--- config.mk ---
export PLATFORM = asap7
export DESIGN_NAME = vga_image_scanner_flat
export DESIGN_NICKNAME = d
export VERILOG_FILES = /design/src/rtl/vga_pkg.sv /design/src/rtl/vga_image_scanner_if.sv /design/src/rtl/vga_timing.sv /design/src/rtl/vga_image_scanner.sv /design/src/flat_wrapper.sv
export SDC_FILE = /design/constraint.sdc
export NUM_CORES = 1
export LEC_CHECK = 0
export ABC_AREA = 1
export BUFFER_PORTS_ARGS = -buffer_cell BUFx2_ASAP7_75t_R
export CAP_MARGIN = 10
export CORE_ASPECT_RATIO = 1.75
export CORE_UTILIZATION = 35
export CORNER = TC
export DETAILED_ROUTE_END_ITERATION = 8
export GPL_TIMING_DRIVEN = 0
export SYNTH_ARGS = -nofsm -noshare
export SYNTH_HDL_FRONTEND = slang
export SYNTH_SLANG_ARGS = --single-unit
--- constraint.sdc ---
# times in ps, capacitances in fF
create_clock -name clk -period 350 [get_ports clk]
set_input_delay 0 -clock clk [delete_from_list [all_inputs] [get_ports clk]]
set_output_delay 0 -clock clk [all_outputs]
set_load 10 [all_outputs]
--- src/rtl/vga_pkg.sv ---
// Raster constants for 640x480@60 and the types shared by the image scanner files.
package vga_pkg;
   localparam int H_VIS   = 640;
   localparam int H_FP    = 16;
   localparam int H_SYNC  = 96;
   localparam int H_BP    = 48;
   localparam int H_TOTAL = H_VIS + H_FP + H_SYNC + H_BP;
   localparam int V_VIS   = 480;
   localparam int V_FP    = 10;
   localparam int V_SYNC  = 2;
   localparam int V_BP    = 33;
   localparam int V_TOTAL = V_VIS + V_FP + V_SYNC + V_BP;

   typedef logic [9:0]  hcount_t;
   typedef logic [9:0]  vcount_t;
   typedef logic [31:0] gpu_word_t;
   typedef logic [15:0] gpu_addr_t;

   localparam hcount_t H_LAST    = hcount_t'(H_TOTAL - 1);
   localparam hcount_t H_VIS_END = hcount_t'(H_VIS);
   localparam hcount_t H_SS      = hcount_t'(H_VIS + H_FP);
   localparam hcount_t H_SE      = hcount_t'(H_VIS + H_FP + H_SYNC);
   localparam vcount_t V_LAST    = vcount_t'(V_TOTAL - 1);
   localparam vcount_t V_VIS_END = vcount_t'(V_VIS);
   localparam vcount_t V_SS      = vcount_t'(V_VIS + V_FP);
   localparam vcount_t V_SE      = vcount_t'(V_VIS + V_FP + V_SYNC);
endpackage

--- src/rtl/vga_image_scanner_if.sv ---
// Read-only GPU port between the CPU memories and the image scanner.
interface vga_image_scanner_if;
   import vga_pkg::*;

   gpu_word_t GPUData;
   gpu_word_t GPUDataRom;
   gpu_addr_t GPUAddress;

   modport master (output GPUAddress, input GPUData, input GPUDataRom);
   modport slave  (input GPUAddress, output GPUData, output GPUDataRom);
endinterface

--- src/rtl/vga_timing.sv ---
// Pixel-tick divider plus 800x525 raster counters with raw sync and visible flags.
module vga_timing
   import vga_pkg::*;
#(
   parameter int CLK_DIV = 2
) (
   input  logic    clk,
   input  logic    rst,
   output logic    tick,
   output logic    pix_clk,
   output hcount_t h,
   output vcount_t v,
   output logic    hs_raw,
   output logic    vs_raw,
   output logic    vis_raw
);
   localparam int DW = (CLK_DIV > 1) ? $clog2(CLK_DIV) : 1;

   logic [DW-1:0] div, div_nxt;

   if (CLK_DIV < 2) begin : g_div_chk
      $error("vga_timing: CLK_DIV must be at least 2");
   end

   assign tick    = (div == DW'(CLK_DIV - 1));
   assign div_nxt = tick ? '0 : div + DW'(1);

   // pix_clk is registered from the next divider count so it stays glitch-free
   always_ff @(posedge clk or posedge rst) begin
      if (rst) begin
         div     <= '0;
         pix_clk <= 1'b0;
         h       <= '0;
         v       <= '0;
      end else begin
         div     <= div_nxt;
         pix_clk <= (div_nxt >= DW'(CLK_DIV / 2));
         if (tick) begin
            if (h == H_LAST) begin
               h <= '0;
               v <= (v == V_LAST) ? '0 : v + 1'b1;
            end else begin
               h <= h + 1'b1;
            end
         end
      end
   end

   assign hs_raw  = !((h >= H_SS) && (h < H_SE));
   assign vs_raw  = !((v >= V_SS) && (v < V_SE));
   assign vis_raw = (h < H_VIS_END) && (v < V_VIS_END);
endmodule

--- src/rtl/vga_image_scanner.sv ---
// VGA scanner: raster timing, incremental image addressing and a 3-stage pixel pipeline
// (S0 counters, S1 address/flags, S2 data/outputs) that keeps pixels aligned with syncs.
module vga_image_scanner
   import vga_pkg::*;
#(
   parameter int         CLK_DIV  = 2,
   parameter int         IMG_W    = 100,
   parameter int         IMG_H    = 100,
   parameter int         SCALE_SH = 2,
   parameter int         X0       = 120,
   parameter int         Y0       = 40,
   parameter logic [7:0] BORDER   = 8'h00
) (
   input  logic                       clk,
   input  logic                       rst,
   input  logic                       src_sel,
   vga_image_scanner_if.master        gpu,
   output logic                       vga_clk,
   output logic                       vga_hs,
   output logic                       vga_vs,
   output logic                       vga_blank_n,
   output logic [7:0]                 vga_r,
   output logic [7:0]                 vga_g,
   output logic [7:0]                 vga_b,
   output logic                       frame_start
);
   localparam int SUB = 1 << SCALE_SH;
   localparam int SW  = SCALE_SH + 1;
   localparam hcount_t WX0 = hcount_t'(X0);
   localparam hcount_t WX1 = hcount_t'(X0 + (IMG_W << SCALE_SH));
   localparam hcount_t WXL = hcount_t'(X0 + (IMG_W << SCALE_SH) - 1);
   localparam vcount_t WY0 = vcount_t'(Y0);
   localparam vcount_t WY1 = vcount_t'(Y0 + (IMG_H << SCALE_SH));
   localparam logic [SW-1:0] SUB_LAST = SW'(SUB - 1);
   localparam gpu_addr_t ROW_STEP = gpu_addr_t'(IMG_W);

   if (IMG_W * IMG_H > 16384) begin : g_size_chk
      $error("vga_image_scanner: IMG_W*IMG_H exceeds 16384");
   end

   function automatic logic [7:0] pix_sel(input logic vld, input logic win, input logic src,
                                          input logic [7:0] ram_px, input logic [7:0] rom_px);
      if (!vld) return 8'h00;
      if (!win) return BORDER;
      return src ? rom_px : ram_px;
   endfunction

   logic    tick, pix_clk, hs_raw, vs_raw, vis_raw;
   hcount_t h;
   vcount_t v;

   vga_timing #(.CLK_DIV(CLK_DIV)) u_timing (
      .clk     (clk),
      .rst     (rst),
      .tick    (tick),
      .pix_clk (pix_clk),
      .h       (h),
      .v       (v),
      .hs_raw  (hs_raw),
      .vs_raw  (vs_raw),
      .vis_raw (vis_raw)
   );

   logic          frame_top, in_win, src_lat;
   gpu_addr_t     row_base, col, rb_cur, col_cur;
   logic [SW-1:0] sx, sy, sx_cur, sy_cur;

   // The "_cur" values apply frame-top and row-start restarts in the same tick they occur
   assign frame_top = (h == '0) && (v == '0);
   assign in_win    = (h >= WX0) && (h < WX1) && (v >= WY0) && (v < WY1);
   assign rb_cur    = frame_top ? '0 : row_base;
   assign sy_cur    = frame_top ? '0 : sy;
   assign sx_cur    = (h == WX0) ? '0 : sx;
   assign col_cur   = (h == WX0) ? '0 : col;

   always_ff @(posedge clk or posedge rst) begin
      if (rst) begin
         src_lat     <= 1'b0;
         frame_start <= 1'b0;
      end else begin
         frame_start <= tick && frame_top;
         if (tick && frame_top) src_lat <= src_sel;
      end
   end

   // S0 -> S1: register address and raster flags
   gpu_addr_t addr_p1;
   logic      in_win_p1, vld_p1, hs_p1, vs_p1;

   always_ff @(posedge clk or posedge rst) begin
      if (rst) begin
         addr_p1   <= '0;
         row_base  <= '0;
         col       <= '0;
         sx        <= '0;
         sy        <= '0;
         in_win_p1 <= 1'b0;
         vld_p1    <= 1'b0;
         hs_p1     <= 1'b1;
         vs_p1     <= 1'b1;
      end else if (tick) begin
         in_win_p1 <= in_win;
         vld_p1    <= vis_raw;
         hs_p1     <= hs_raw;
         vs_p1     <= vs_raw;
         row_base  <= rb_cur;
         sy        <= sy_cur;
         if (in_win) begin
            addr_p1 <= rb_cur + col_cur;
            sx      <= (sx_cur == SUB_LAST) ? '0 : sx_cur + 1'b1;
            col     <= (sx_cur == SUB_LAST) ? col_cur + 1'b1 : col_cur;
            if (h == WXL) begin
               if (sy_cur == SUB_LAST) begin
                  sy       <= '0;
                  row_base <= rb_cur + ROW_STEP;
               end else begin
                  sy <= sy_cur + 1'b1;
               end
            end
         end
      end
   end

   assign gpu.GPUAddress = addr_p1;

   // S1 -> S2: capture memory data, drive pixel and syncs
   logic [7:0] rgb_p2;
   logic       hs_p2, vs_p2, vld_p2;

   always_ff @(posedge clk or posedge rst) begin
      if (rst) begin
         rgb_p2 <= 8'h00;
         hs_p2  <= 1'b1;
         vs_p2  <= 1'b1;
         vld_p2 <= 1'b0;
      end else if (tick) begin
         rgb_p2 <= pix_sel(vld_p1, in_win_p1, src_lat, gpu.GPUData[7:0], gpu.GPUDataRom[7:0]);
         hs_p2  <= hs_p1;
         vs_p2  <= vs_p1;
         vld_p2 <= vld_p1;
      end
   end

   logic unused_hi;
   assign unused_hi = ^{gpu.GPUData[31:8], gpu.GPUDataRom[31:8]};

   assign vga_clk     = pix_clk;
   assign vga_hs      = hs_p2;
   assign vga_vs      = vs_p2;
   assign vga_blank_n = vld_p2;
   assign vga_r       = rgb_p2;
   assign vga_g       = rgb_p2;
   assign vga_b       = rgb_p2;
endmodule

--- src/flat_wrapper.sv ---
// flat-port wrapper written by rule: the top's interface ports become plain ports
module vga_image_scanner_flat import vga_pkg::*;
#(
   parameter int         CLK_DIV  = 2,
   parameter int         IMG_W    = 100,
   parameter int         IMG_H    = 100,
   parameter int         SCALE_SH = 2,
   parameter int         X0       = 120,
   parameter int         Y0       = 40,
   parameter logic [7:0] BORDER   = 8'h00
)
  (clk, rst, src_sel, vga_clk, vga_hs, vga_vs, vga_blank_n, vga_r, vga_g, vga_b, frame_start, gpu_GPUAddress, gpu_GPUData, gpu_GPUDataRom);
  vga_image_scanner_if gpu_i ();
  input  logic clk;
  input  logic rst;
  input  logic src_sel;
  output logic vga_clk;
  output logic vga_hs;
  output logic vga_vs;
  output logic vga_blank_n;
  output logic [7:0] vga_r;
  output logic [7:0] vga_g;
  output logic [7:0] vga_b;
  output logic frame_start;
  output wire logic [$bits(gpu_i.GPUAddress)-1:0] gpu_GPUAddress;
  input wire logic [$bits(gpu_i.GPUData)-1:0] gpu_GPUData;
  input wire logic [$bits(gpu_i.GPUDataRom)-1:0] gpu_GPUDataRom;
  assign gpu_GPUAddress = gpu_i.GPUAddress;
  assign gpu_i.GPUData = gpu_GPUData;
  assign gpu_i.GPUDataRom = gpu_GPUDataRom;
  vga_image_scanner #(.CLK_DIV(CLK_DIV), .IMG_W(IMG_W), .IMG_H(IMG_H), .SCALE_SH(SCALE_SH), .X0(X0), .Y0(Y0), .BORDER(BORDER)) u_core (.clk(clk), .rst(rst), .src_sel(src_sel), .gpu(gpu_i), .vga_clk(vga_clk), .vga_hs(vga_hs), .vga_vs(vga_vs), .vga_blank_n(vga_blank_n), .vga_r(vga_r), .vga_g(vga_g), .vga_b(vga_b), .frame_start(frame_start));
endmodule
# After elaboration in Yosys (flattened, before gate mapping)
# Cells that the tools add are included.
[word_totals]
ff_bits = 93
latch_bits = 0
mem_bits_rw = 0
rom_bits = 0
inputBits = 67
out_inout_bits = 45
wordCells = 83
n_memories = 0
[classes]
n_addsub = 8
n_mul = 0
div_mod_pow = 0
magnitude_cmp = 11
eq_ne = 6
shifts = 0
n_mux = 25
bitwise_logic = 0
n_reduce_logical = 14
[ops]
columns = ["operator", "n"]
rows = [
  ["two-way mux 16 bit", 6],
  ["two-way mux 8 bit", 5],
  ["equality test 10 bit (second input constant)", 3],
  ["< comparator 10 bit (second input constant)", 3],
  ["< comparator 10 x 9 -> 1 bit (second input constant)", 3],
  ["adder 10 x 1 -> 10 bit (second input constant)", 2],
  ["zero test 10 bit", 2],
  ["two-way mux 10 bit", 2],
  ["two-way mux 3 bit", 6],
  ["adder 16 x 1 -> 16 bit (second input constant)", 1],
  ["adder 16 bit", 1],
  ["adder 16 x 7 -> 16 bit (second input constant)", 1],
  ["equality test 10 x 7 -> 1 bit (second input constant)", 1],
  ["greater-or-equal comparator 10 bit (second input constant)", 1],
  ["greater-or-equal comparator 10 x 6 -> 1 bit (second input constant)", 1],
  ["greater-or-equal comparator 10 x 7 -> 1 bit (second input constant)", 1],
  ["greater-or-equal comparator 10 x 9 -> 1 bit (second input constant)", 1],
  ["logical AND 1 bit", 8],
  ["adder 3 x 1 -> 3 bit (second input constant)", 2],
  ["equality test 3 x 2 -> 1 bit (second input constant)", 2],
  ["two-way mux 1 bit", 6],
  ["AND reduction 2 bit", 2],
  ["zero test 1 bit", 2],
  ["adder 1 bit (second input constant)", 1],
  ["greater-or-equal comparator 1 bit (second input constant)", 1],
]

# Depth between registers and ports, before layout
# Gate-level depths: netlist of run 1.
[logic_depth]
ltp_word = 7
ltp_mapped = 17
depth_no_buf = 16

# Modules after synthesis
# A second synthesis of run 1 with hierarchy kept.
[hier_totals]
hier_cells = 824
hier_area_um2 = 108.140
[by_module_without_submodules]
columns = ["module", "instances", "cells_each", "area_each_um2", "seq_area_each_um2"]
rows = [
  ["vga_image_scanner", 1, 665, 85.628, 26.915],
  ["vga_timing", 1, 159, 22.512, 7.961],
]

# Least setup slack after synthesis of run 1
# OpenSTA, ideal clock, no wires.
[synth_timing]
kind = "reg-to-reg"
start = "register u_core.u_timing.h[9]"
end = "register u_core.addr_p1[14] (netlist: u_core.gpu.GPUAddress[14])"
setup_ps = 28.4
t_arrival_ps = 374.4
required_ps = 321.6
setup_slack_ps = -52.8
path_stages_with_launch = 17
path_buffers = 1
synth_period_minus_slack_ps = 402.8
cell_sequence = "DFFASRHQNx1 -> NAND2x2 -> NOR2x2 -> INVx2 -> NOR2x1 -> NAND2x2 -> BUFx12f -> NAND2x1 -> INVx1 -> FAx1 -> INVx1 -> OAI21x1 -> OAI21x1 -> AOI21x1 -> OAI21x1 -> XNOR2x1 -> OAI21x1"
[synth_between]
elab_chain_cells = 5
word_cells_on_any_way = 12
cone_classes = "1 x add/sub; 2 x order compare; 1 x eq/ne; 2 x mux; 6 x reduce/logical"
[synth_rtl]
columns = ["element", "line", "source"]
rows = [
  ["start, declared", "vga_timing.sv:11", "output hcount_t h,"],
  ["start signal, assigned", "vga_timing.sv:43", "h <= h + 1'b1;"],
  ["parallel branches: the longest is 5 deep, another holds adder 16 bit", "n/a", ""],
  ["end signal, assigned", "vga_image_scanner.sv:109", "addr_p1 <= rb_cur + col_cur;"],
  ["end, declared", "vga_image_scanner.sv:87", "gpu_addr_t addr_p1;"],
]
# Several ways; the timed one is not identified.
# A chain may end at the register's enable or synchronous reset.

# Worst setup path after layout of run 1
[layout_timing]
start = "register u_core.u_timing.h[6]"
end = "register u_core.addr_p1[15] (netlist: u_core.gpu.GPUAddress[15])"
# Same word-level chain as after synthesis.

==> results of run 1 <==
==> through the flow <==
stage | utilization (%) | setup slack (ps) | std cells | instance area, um^2 | power [mW]
2_1_floorplan | - | -51.4 | 823 | 99.3 | 0.198
3_3_place_gp | 40.5 | -99.3 | 1046 | 109 | 0.204
3_5_place_dp | 40.8 | -101 | 1048 | 109 | 0.207
4_1_cts | 45.8 | -60.6 | 1160 | 123 | 0.454
5_1_grt | 47.2 | -63.3 | 1185 | 127 | 0.467
6_report | 47.2 | -48.6 | 1185 | 127 | 0.449
==> Yosys cell counts, types with 2 or more instances <==
cell,number,share of area [%]
AND4x1,3,0.32
AND5x1,3,0.37
NAND3x1,3,0.51
AOI21x1,25,3.1
INVx2,4,0.25
AND2x4,2,0.31
XOR2x2,49,8.3
OR3x1,19,1.8
NAND3x2,2,0.61
XNOR2x1,3,0.55
NOR2x1,79,7.3
NAND2x2,10,1.5
BUFx12f,3,0.83
DFFASRHQNx1,92,37
AND2x2,34,3.1
OAI21x1,44,5.4
AO21x1,39,3.6
NOR3x1,3,0.51
NOR2x2,10,1.5
AND3x1,31,2.9
BUFx2,26,2.0
XNOR2x2,9,1.5
OA21x2,16,1.7
OA211x2,5,0.61
NAND2x1,70,6.4
AO32x1,11,1.4
INVx1,131,6.0
==> area by class of cell <==
cell class	count	area [um^2]
multi-input combinational	475	53.3
fill	1361	142
inverter	135	6.21
sequential	92	34.9
clock buffer	10	1.78
buffer	28	3.21
tap	160	4.67
clock inverter	6	1.28
timing repair buffer	187	17.1
tie	92	4.02
==> power by group through the flow <==
stage	registers, mW	logic (mW)	clock network, mW
detailed placement	0.183	0.0241	0
finish	0.177	0.0308	0.241
CTS	0.178	0.0305	0.246
global placement	0.183	0.0207	0
global route	0.177	0.0329	0.257
floorplan	0.183	0.0156	0
==> sequential cells by signal (all words and copies together) (netlist names) <==
| name | flops |
|---|---|
| u_core.col | 16 |
| u_core.frame_start | 1 |
| u_core.gpu.GPUAddress | 16 |
| u_core.hs_p1 | 1 |
| u_core.in_win_p1 | 1 |
| u_core.row_base | 16 |
| u_core.src_lat | 1 |
| u_core.sx | 3 |
| u_core.sy | 3 |
| u_core.u_timing.h | 10 |
| u_core.u_timing.tick | 1 |
| u_core.u_timing.v | 10 |
| u_core.vga_b | 8 |
| u_core.vga_blank_n | 1 |
| u_core.vga_hs | 1 |
| u_core.vga_vs | 1 |
| u_core.vld_p1 | 1 |
| u_core.vs_p1 | 1 |
==> routing by layer <==
metal | GRT usage (%) | vias up
M5 | 2.42 | 0
M1 | - | 2755
M4 | 1.75 | 68
M3 | 19.4 | 185
M2 | 12.4 | 3852
M7 | 0 | -
M6 | 0 | 0
==> critical path: stages, from the launching register on <==
cell	delay, ps
DFFASRHQNx1	81
NAND2x2	26
NOR2x2	18
NAND3x2	24
BUFx12f	24
BUFx12f	17
OAI21x1	18
XOR2x2	48
NOR2x2	17
NAND2x2	18
INVx2	9
AOI21x1	17
OAI21x1	13
XOR2x2	28
OAI21x1	11
==> timing repair <==
item                       CTS  global route
setup endpoints to repair   62            51
hold endpoints to repair    60             0
cloned                       1             3
pin swaps                   53            50
hold buffers                30             0
setup buffers               65            26
gates resized for setup     49            36
==> worst max path at each step <==
stage | startpoint | end | slack (ps) | cells past startpoint
final | u_core.u_timing.h[6] | u_core.gpu.GPUAddress[15] | -49 | 14
after floorplan | u_core.u_timing.h[9] | u_core.gpu.GPUAddress[14] | -51 | 16
after CTS | u_core.u_timing.h[9] | u_core.gpu.GPUAddress[6] | -61 | 14
after global placement | u_core.u_timing.v[6] | u_core.gpu.GPUAddress[14] | -99 | 14
after global routing | u_core.u_timing.h[9] | u_core.gpu.GPUAddress[6] | -63 | 14
after detailed placement | u_core.u_timing.v[6] | u_core.gpu.GPUAddress[14] | -101 | 14
==> cells by family after synthesis <==
kind of cell	Yosys count	synth area share (%)
AO/OA/AOI/OAI	143	16.2
XOR/XNOR	62	10.5
adder cells (fa/ha/maj)	1	0.215
buffers and inverters	164	9.11
flip-flops	92	36.7
other	1	0.0461
AND/OR/NAND/NOR	269	27.2
==> results.toml, run 1 <==
[outcome]
outcome = "finished, violations left"
violations = "negative setup slack"

[yosys]
synthCells = 732
syn_avg_cell_area_um2 = 0.130
synth_cell_types = 33
ys_seq_area_share_pct = 36.7
ys.flop_type = "DFFASRHQNx1"
ys_seq_elements = 92
synth_area_um2 = 94.9
async_flop_share_pct = 100
yosys_warnings = 1

[floorplan]
dieWidth_um = 14.5
initial_core_util_pct = 35.4
core_area_um2 = 268
die_h_um = 23.8
num_io_pins = 112
row_count = 80
die_area_um2 = 344

[cts]
root_buffer = "BUFx8"
h-tree-depth = 3
clk_latency_ps = 58
cts_tree = "done"
numClockSinks = 92
clock_path_buffers = 2
clkTransAtPathRegs_ps = 20
numCtsBuffers = 9

[sta]
hold_violations = 0
fin_skew_ps = 3.57
finalHoldWorstSlack_ps = 11.1
relSlewSlack_pct = 72.8
fin_ws_ps = -48.6
rsz0062_at_grt = "true"
finalSetupViolations = 43
setup_tns_ps = -1219
finalMaxSlewViolations = 0
fmax_mhz = 2510
fin_crit_sh_pct = 114
period_needed_ps = 399
tightestPinTransition_ps = 87.0

[final_layout]
drive_gt1_share_pct = 40.0
syn_to_final_growth_pct = 33.2
final_common_cell = "INVx1"
final_cell_mix = "INVx1 (116), BUFx2 (114), DFFASRHQNx1 (92), TIEHIx1 (92), BUFx3 (73)"
final_nets = 1088
antenna_cells = 0

[critical_path]
ff2ff_path_depth = 14
r2r_start = "u_core.u_timing.h[6]"
end_kind = "register"
critical_path_class = "reg2reg"
critical_path_required_ps = 388
reg2reg_to = "u_core.gpu.GPUAddress[15]"
cp_max_fo = 4
reg2reg_slack_ps = -49
cp-start-kind = "register"
arrival_ps = 437

[place]
port_buffers = 63
place.gp.congestion = 0.549
dpl.hpwl_um = 1570

[pwr]
p_leak_nw = 127
clkPwrFrac_pct = 53.6
switchingPower_uw = 148
seqPwrFrac_pct = 39.5
power.internal_uw = 301
power.share.switching_pct = 32.9
power_frac_comb_pct = 6.9
p_per_area_nw_per_um2 = 3550
vdd_ir_drop_max_uv = 2750

[drt]
vias = 6860
wl_m4_um = 78
wirelength_um = 2080
drt-m2-wl_um = 623
antenna_left = 0
wire_per_inst_um = 1.76
drt_iter0_drc = 63
dr.pass1.iters = 2
drc = 0
dr_wl_m3_um = 1290
top_layer = "M5"
viasPerCell = 5.79

[flow_run]
cap_violations = 0

[worst_hold_path]
holdPathEnd = "u_core.src_lat"
min-delay-start = "src_sel"
holdPathStages = 5
hold_path.class = "in2reg"

[global_routing]
grt_usage_pct = 7.54
grt_pass1_wl_um = 3250
grt_pass1_vias = 6631
grt_max_degree = 39
gr-total-overflow = 0
Power figures use the tool's default switching activity.
==> run 2, diff against run 1 <==
SYNTH_HIERARCHICAL = 1   (was default)
SYNTH_MINIMUM_KEEP_SIZE = 0   (was default)
==> run 2 against run 1 <==
  * The run still ends with negative setup slack unresolved
  * Worst hold slack worse by 7.3 ps
  * Clock power is essentially flat
  * Setup slack got worse by 5.5 ps
  * Sequential power about the same
  * Sequential share of layout area down 3.3 points
  * Critical path type unchanged
  * Design area rose by 14%
  * Register-to-register slack worse by 5 ps
  * Via count increased by 12%
  * Critical path depth grew 1
==> results.toml, run 2 <==
[critical_path]
path_delay_family = "simple AND/OR/NAND/NOR gates"
reg2reg_slack_ps = -54
cpMaxStageDelayCell = "DFFASRHQNx1"
critical_path_required_ps = 389
cp.depth = 15
reg2reg_to = "u_core/gpu.GPUAddress[15]"
critical_path_class = "reg2reg"
cp_max_fo = 5
end_kind = "register"
max_stage_delay_ps = 75
cp-start-kind = "register"
arrival_ps = 443
r2r_start = "u_core/u_timing/h[4]"
path_cells = "INVx5, AND4x2, NAND2x2, BUFx6f, BUFx6f, BUFx3, NAND2x2, XNOR2x2, NAND2x2, NOR2x2, NAND2x1, AOI21x1, OAI21x1, NAND2x1, AOI21x1"
cp_common_cell = "NAND2x2"
ff2ff_path_depth = 15
critPathBufInv = 4

[drt]
vias = 7673
viasPerCell = 5.83
drc = 0
wire_per_inst_um = 1.86
dr.pass1.iters = 4
wirelength_um = 2450
drt_iter0_drc = 112
antenna_left = 0

[place]
place.gp.congestion = 0.571
dpl.hpwl_um = 1870
port_buffers = 63

[cts]
h-tree-depth = 3
root_buffer = "BUFx8"
clkTransAtPathRegs_ps = 18
numCtsBuffers = 9
cts_tree = "done"
clk_latency_ps = 57
numClockSinks = 92
clock_path_buffers = 2

[floorplan]
dieWidth_um = 15.3
initial_core_util_pct = 35.6
row_count = 85
core_area_um2 = 304
die_h_um = 25.3
num_io_pins = 112
die_area_um2 = 386

[yosys]
synth_cell_types = 45
yosys.area.top_type = "DFFASRHQNx1"
synthAdderAreaFrac_pct = 0.431
synth.most_common_cell = "INVx1"
synth_compound_area_share_pct = 16.0
synth_top_area_share_pct = 32.3
synth_area_leaders = "DFFASRHQNx1 (32%), NOR2x1 (8.7%), XOR2x2 (8.0%)"
ys_seq_elements = 92
synthTopCellsByCount = "INVx1 (109), NOR2x1 (107), DFFASRHQNx1 (92), NAND2x1 (76), XOR2x2 (54)"
async_flop_share_pct = 100
syn_avg_cell_area_um2 = 0.131
synth-simple-area-share_pct = 33.1
synth_area_um2 = 108
ys.flop_type = "DFFASRHQNx1"
synthCells = 824
yosys_warnings = 34
ys_seq_area_share_pct = 32.3
synth_comb_area_leader = "simple AND/OR/NAND/NOR gates"
synth_xor_area_share_pct = 9.40

[final_layout]
final_cell_mix = "BUFx2 (111), BUFx3 (99), DFFASRHQNx1 (92), TIEHIx1 (92), NOR2x1 (91)"
final_nets = 1211
antenna_cells = 0
syn_to_final_growth_pct = 32.8
drive_gt1_share_pct = 46.0
final_common_cell = "BUFx2"

[pwr]
power.internal_uw = 325
clkPwrFrac_pct = 53.8
vdd_ir_drop_max_uv = 2210
power_uw = 451
seqPwrFrac_pct = 39.4
p_per_area_nw_per_um2 = 3140
power_frac_comb_pct = 6.8
power.share.switching_pct = 27.8
p_leak_nw = 152
switchingPower_uw = 125

[sta]
period_needed_ps = 404
fin_ws_ps = -54.1
finalSetupViolations = 52
setup_tns_ps = -1544
relSlewSlack_pct = 39.1
fin_crit_sh_pct = 115
fin_skew_ps = 3.68
fmax_mhz = 2470
hold_violations = 0
finalMaxSlewViolations = 0
tightestPinTransition_ps = 195
rsz0062_at_grt = "true"

[flow_run]
cap_violations = 0

[global_routing]
grt_usage_pct = 7.93
grt_pass1_vias = 7546
grt_pass1_wl_um = 3790
gr-total-overflow = 0
grt_max_degree = 22

[worst_hold_path]
holdPathEnd = "u_core/vga_b[6]"
holdPathStages = 4
min-delay-start = "gpu_GPUDataRom[6]"
hold_path.class = "in2reg"

[outcome]
violations = "negative setup slack"
outcome = "finished, violations left"
==> run 2: changes by cell type after synthesis, sizes merged, moves of 8 or more <==
cell	before	now
NOR3	3	11
AOI21	25	53
NAND3	5	13
NAND2	80	109
OR3	19	11
NOR2	89	127
AND3	31	13
==> run 2: layout make-up <==
cell class / instances / area (um^2)
fill: 1586 / 160
multi-input combinational: 566 / 66.2
sequential: 92 / 34.9
timing repair buffer: 220 / 20.7
inverter: 131 / 6.72
tap: 170 / 4.96
tie: 92 / 4.02
buffer: 31 / 3.70
clock buffer: 13 / 2.39
==> run 2: power by group through the flow <==
stage                     logic, mW  clock network [mW]  registers (mW)
after floorplan              0.0162                   0           0.183
after global placement       0.0216                   0           0.183
after detailed placement     0.0248                   0           0.183
after CTS                    0.0305               0.248           0.178
after global routing         0.0331               0.256           0.177
final                        0.0308               0.242           0.178
==> run 2: repair_timing <==
item                                    in CTS  in global routing
gates resized for setup                     61                 44
pin swaps                                   56                 49
endpoints found under the setup margin      54                 52
endpoints found under the hold margin       50                  2
setup buffers                               90                 34
hold buffers                                27                  2
cloned                                       0                  4
==> run 2: per-layer routing <==
layer  GRT usage, %  wire, um  share of wire [%]
M7                0         0                  0
M3             20.2      1550                 63
M2             12.8       703                 29
M6                0         0                  0
M4             1.79        96                3.9
M5             2.83       105                4.3
==> run 2: per-stage QoR <==
| stage | cell area [um^2] | instances | worst slack [ps] | hold WS (ps) | utilization, % |
|---|---|---|---|---|---|
| floorplan | 113 | 914 | -74.6 | 7.90 | - |
| global placement | 123 | 1147 | -108 | 25.2 | 40.4 |
| detailed placement | 123 | 1150 | -109 | 22.3 | 40.6 |
| CTS | 139 | 1280 | -52.9 | 0.134 | 45.7 |
| global route | 144 | 1315 | -72.3 | 0.999 | 47.3 |
| finish | 144 | 1315 | -54.1 | 3.82 | 47.3 |
==> run 2: cells by family (layout without fill, tap and decap cells) <==
logic type               Yosys count  count (layout)
flip-flops                        92              92
AND/OR/NAND/NOR                  342             342
other                              2              92
buffers and inverters            164             395
adder cells (fa/ha/maj)            3               3
AO/OA/AOI/OAI                    158             158
XOR/XNOR                          63              63
==> run 2: worst max path at each step <==
stage / from / endpoint / slack, ps
floorplan: u_core/u_timing/h[4] / u_core/gpu.GPUAddress[10] / -75
global placement: u_core/u_timing/h[7] / u_core/gpu.GPUAddress[10] / -108
detailed placement: u_core/u_timing/h[7] / u_core/gpu.GPUAddress[14] / -109
CTS: u_core/u_timing/h[4] / u_core/gpu.GPUAddress[10] / -53
global route: u_core/u_timing/h[0] / u_core/gpu.GPUAddress[14] / -72
finish: u_core/u_timing/h[4] / u_core/gpu.GPUAddress[15] / -54
==> run 2: worst reg2reg max path: stages, from the launching register on <==
cell and delay [ps]:
DFFASRHQNx1 75, INVx5 17, AND4x2 44, NAND2x2 16
BUFx6f 22, BUFx6f 17, BUFx3 21, NAND2x2 24
XNOR2x2 49, NAND2x2 17, NOR2x2 18, NAND2x1 18
AOI21x1 12, OAI21x1 14, NAND2x1 12, AOI21x1 13
==> run 3, diff against run 2 <==
PLACE_DENSITY_LB_ADDON = 0.1   (was default)
==> run 3 against run 2 <==
  * The flow still finishes with violations (negative setup slack)
  * Clock power fell by 7%
  * Critical endpoint is now u_core/gpu.GPUAddress[11]
  * Non-clock buffer count decreased by 18
  * Worst hold slack got worse by 2.6 ps
  * Global-route usage increased by 0.15 points
==> results.toml, run 3 (synthesis gave the netlist of run 2 again) <==
[outcome]
outcome = "finished, violations left"
violations = "negative setup slack"

[final_layout]
final_cell_mix = "BUFx2 (111), NOR2x1 (95), DFFASRHQNx1 (92), TIEHIx1 (92), BUFx3 (88)"
syn_to_final_growth_pct = 30.3
final_area_um2 = 141
final_nets = 1193
finish.utilization_pct = 46.4
final_common_cell = "BUFx2"
drive_gt1_share_pct = 44.2
nFillCells = 1715
antenna_cells = 0

[cts]
root_buffer = "BUFx8"
clkTransAtPathRegs_ps = 20
numCtsBuffers = 9
h-tree-depth = 3
cts_tree = "done"
clock_path_buffers = 2
numClockSinks = 92
clk_latency_ps = 59

[drt]
wire_per_inst_um = 1.90
vias = 7546
dr.pass1.iters = 2
wirelength_um = 2480
viasPerCell = 5.80
drt_iter0_drc = 81
antenna_left = 0
drc = 0

[sta]
fin_crit_sh_pct = 118
rsz0062_at_grt = "true"
fin_skew_ps = 4.47
finalMaxSlewViolations = 0
tightestPinTransition_ps = 193
fmax_mhz = 2430
period_needed_ps = 412
setup_tns_ps = -1519
fin_ws_ps = -61.5
hold_violations = 0
relSlewSlack_pct = 39.6
finalSetupViolations = 47

[pwr]
p_per_area_nw_per_um2 = 3060
vdd_ir_drop_max_uv = 1720
power_uw = 432
p_leak_nw = 146

[critical_path]
cp-start-kind = "register"
arrival_ps = 453
end_kind = "register"
cp_max_fo = 4
critical_path_required_ps = 391
critical_path_class = "reg2reg"

[floorplan]
core_area_um2 = 304
dieWidth_um = 15.3
initial_core_util_pct = 35.6
die_h_um = 25.3
row_count = 85
die_area_um2 = 386
num_io_pins = 112

[place]
port_buffers = 63
placed_cell_area_um2 = 123
dpl_worst_slack_ps = -124
place.gp.congestion = 0.567
dpl.hpwl_um = 1920

[flow_run]
cap_violations = 0

[global_routing]
grt_usage_pct = 8.07
grt_pass1_vias = 7322
gr-total-overflow = 0
grt_pass1_wl_um = 3820
grt_max_degree = 30

[worst_hold_path]
hold_path.class = "in2async"
## run 3: worst paths after layout
check	slack, ps	start	to	depth (start not counted)
max	-62	u_core/u_timing/h[4]	u_core/gpu.GPUAddress[11]	15
min	1	rst	u_core/col[0]	4
max reg2reg	-62	u_core/u_timing/h[4]	u_core/gpu.GPUAddress[11]	15
min reg2reg	51	u_core/u_timing/tick	u_core/u_timing/tick	0
max in group asynchronous	233	rst	u_core/vga_vs	5
min in group clk	11	src_sel	u_core/src_lat	5
## run 3: where the power goes
part           total (mW)  switching (mW)  internal [mW]
sequential          0.177       0.0000384          0.177
clock               0.225           0.126         0.0982
combinational      0.0300          0.0178         0.0120
## run 3: worst max-delay path: stages (launching register included)
cell	delay, ps
DFFASRHQNx1	76
INVx5	15
AND4x2	44
NAND2x2	15
BUFx3	22
BUFx6f	21
NAND2x2	17
INVx2	15
XOR2x2	38
NAND2x2	14
OAI21x1	23
INVx2	16
NAND2x2	19
AOI21x1	15
OR2x2	26
AOI21x1	11
## run 3: layer usage
layer / wire, um / track usage [%] / vias to the layer above
M7: 0 / 0 / -
M6: 0 / 0 / 0
M5: 88 / 2.84 / 0
M4: 68 / 1.44 / 62
M3: 1550 / 20.4 / 176
M2: 766 / 13.7 / 4241
M1: - / - / 3067
## run 3: area by class of cell
type	count	area, um^2	area share (%)
repair buffers	201	18.4	13.1
clock inverters	7	0.627	0.445
flip-flops and latches	92	34.9	24.7
multi-input cells	566	65.6	46.5
tie cells	92	4.02	2.86
inverters	131	6.72	4.77
well taps	170	4.96	3.52
clock buffers	9	1.57	1.12
plain buffers	32	4.16	2.95
## run 3: timing repair
action,4_1_cts,5_1_grt
gates cloned,1,2
setup buffers,72,32
hold endpoints to repair,53,0
hold buffers,29,0
gates resized for setup,43,40
setup endpoints to repair,54,49
pin swaps,56,39
## run 3: stage by stage
stage / hold slack [ps] / cells
after CTS: 0.717 / 1266
after floorplan: 7.90 / 914
final: 1.27 / 1300
after global placement: 24.7 / 1147
after global routing: 2.46 / 1300
after detailed placement: 25.0 / 1149
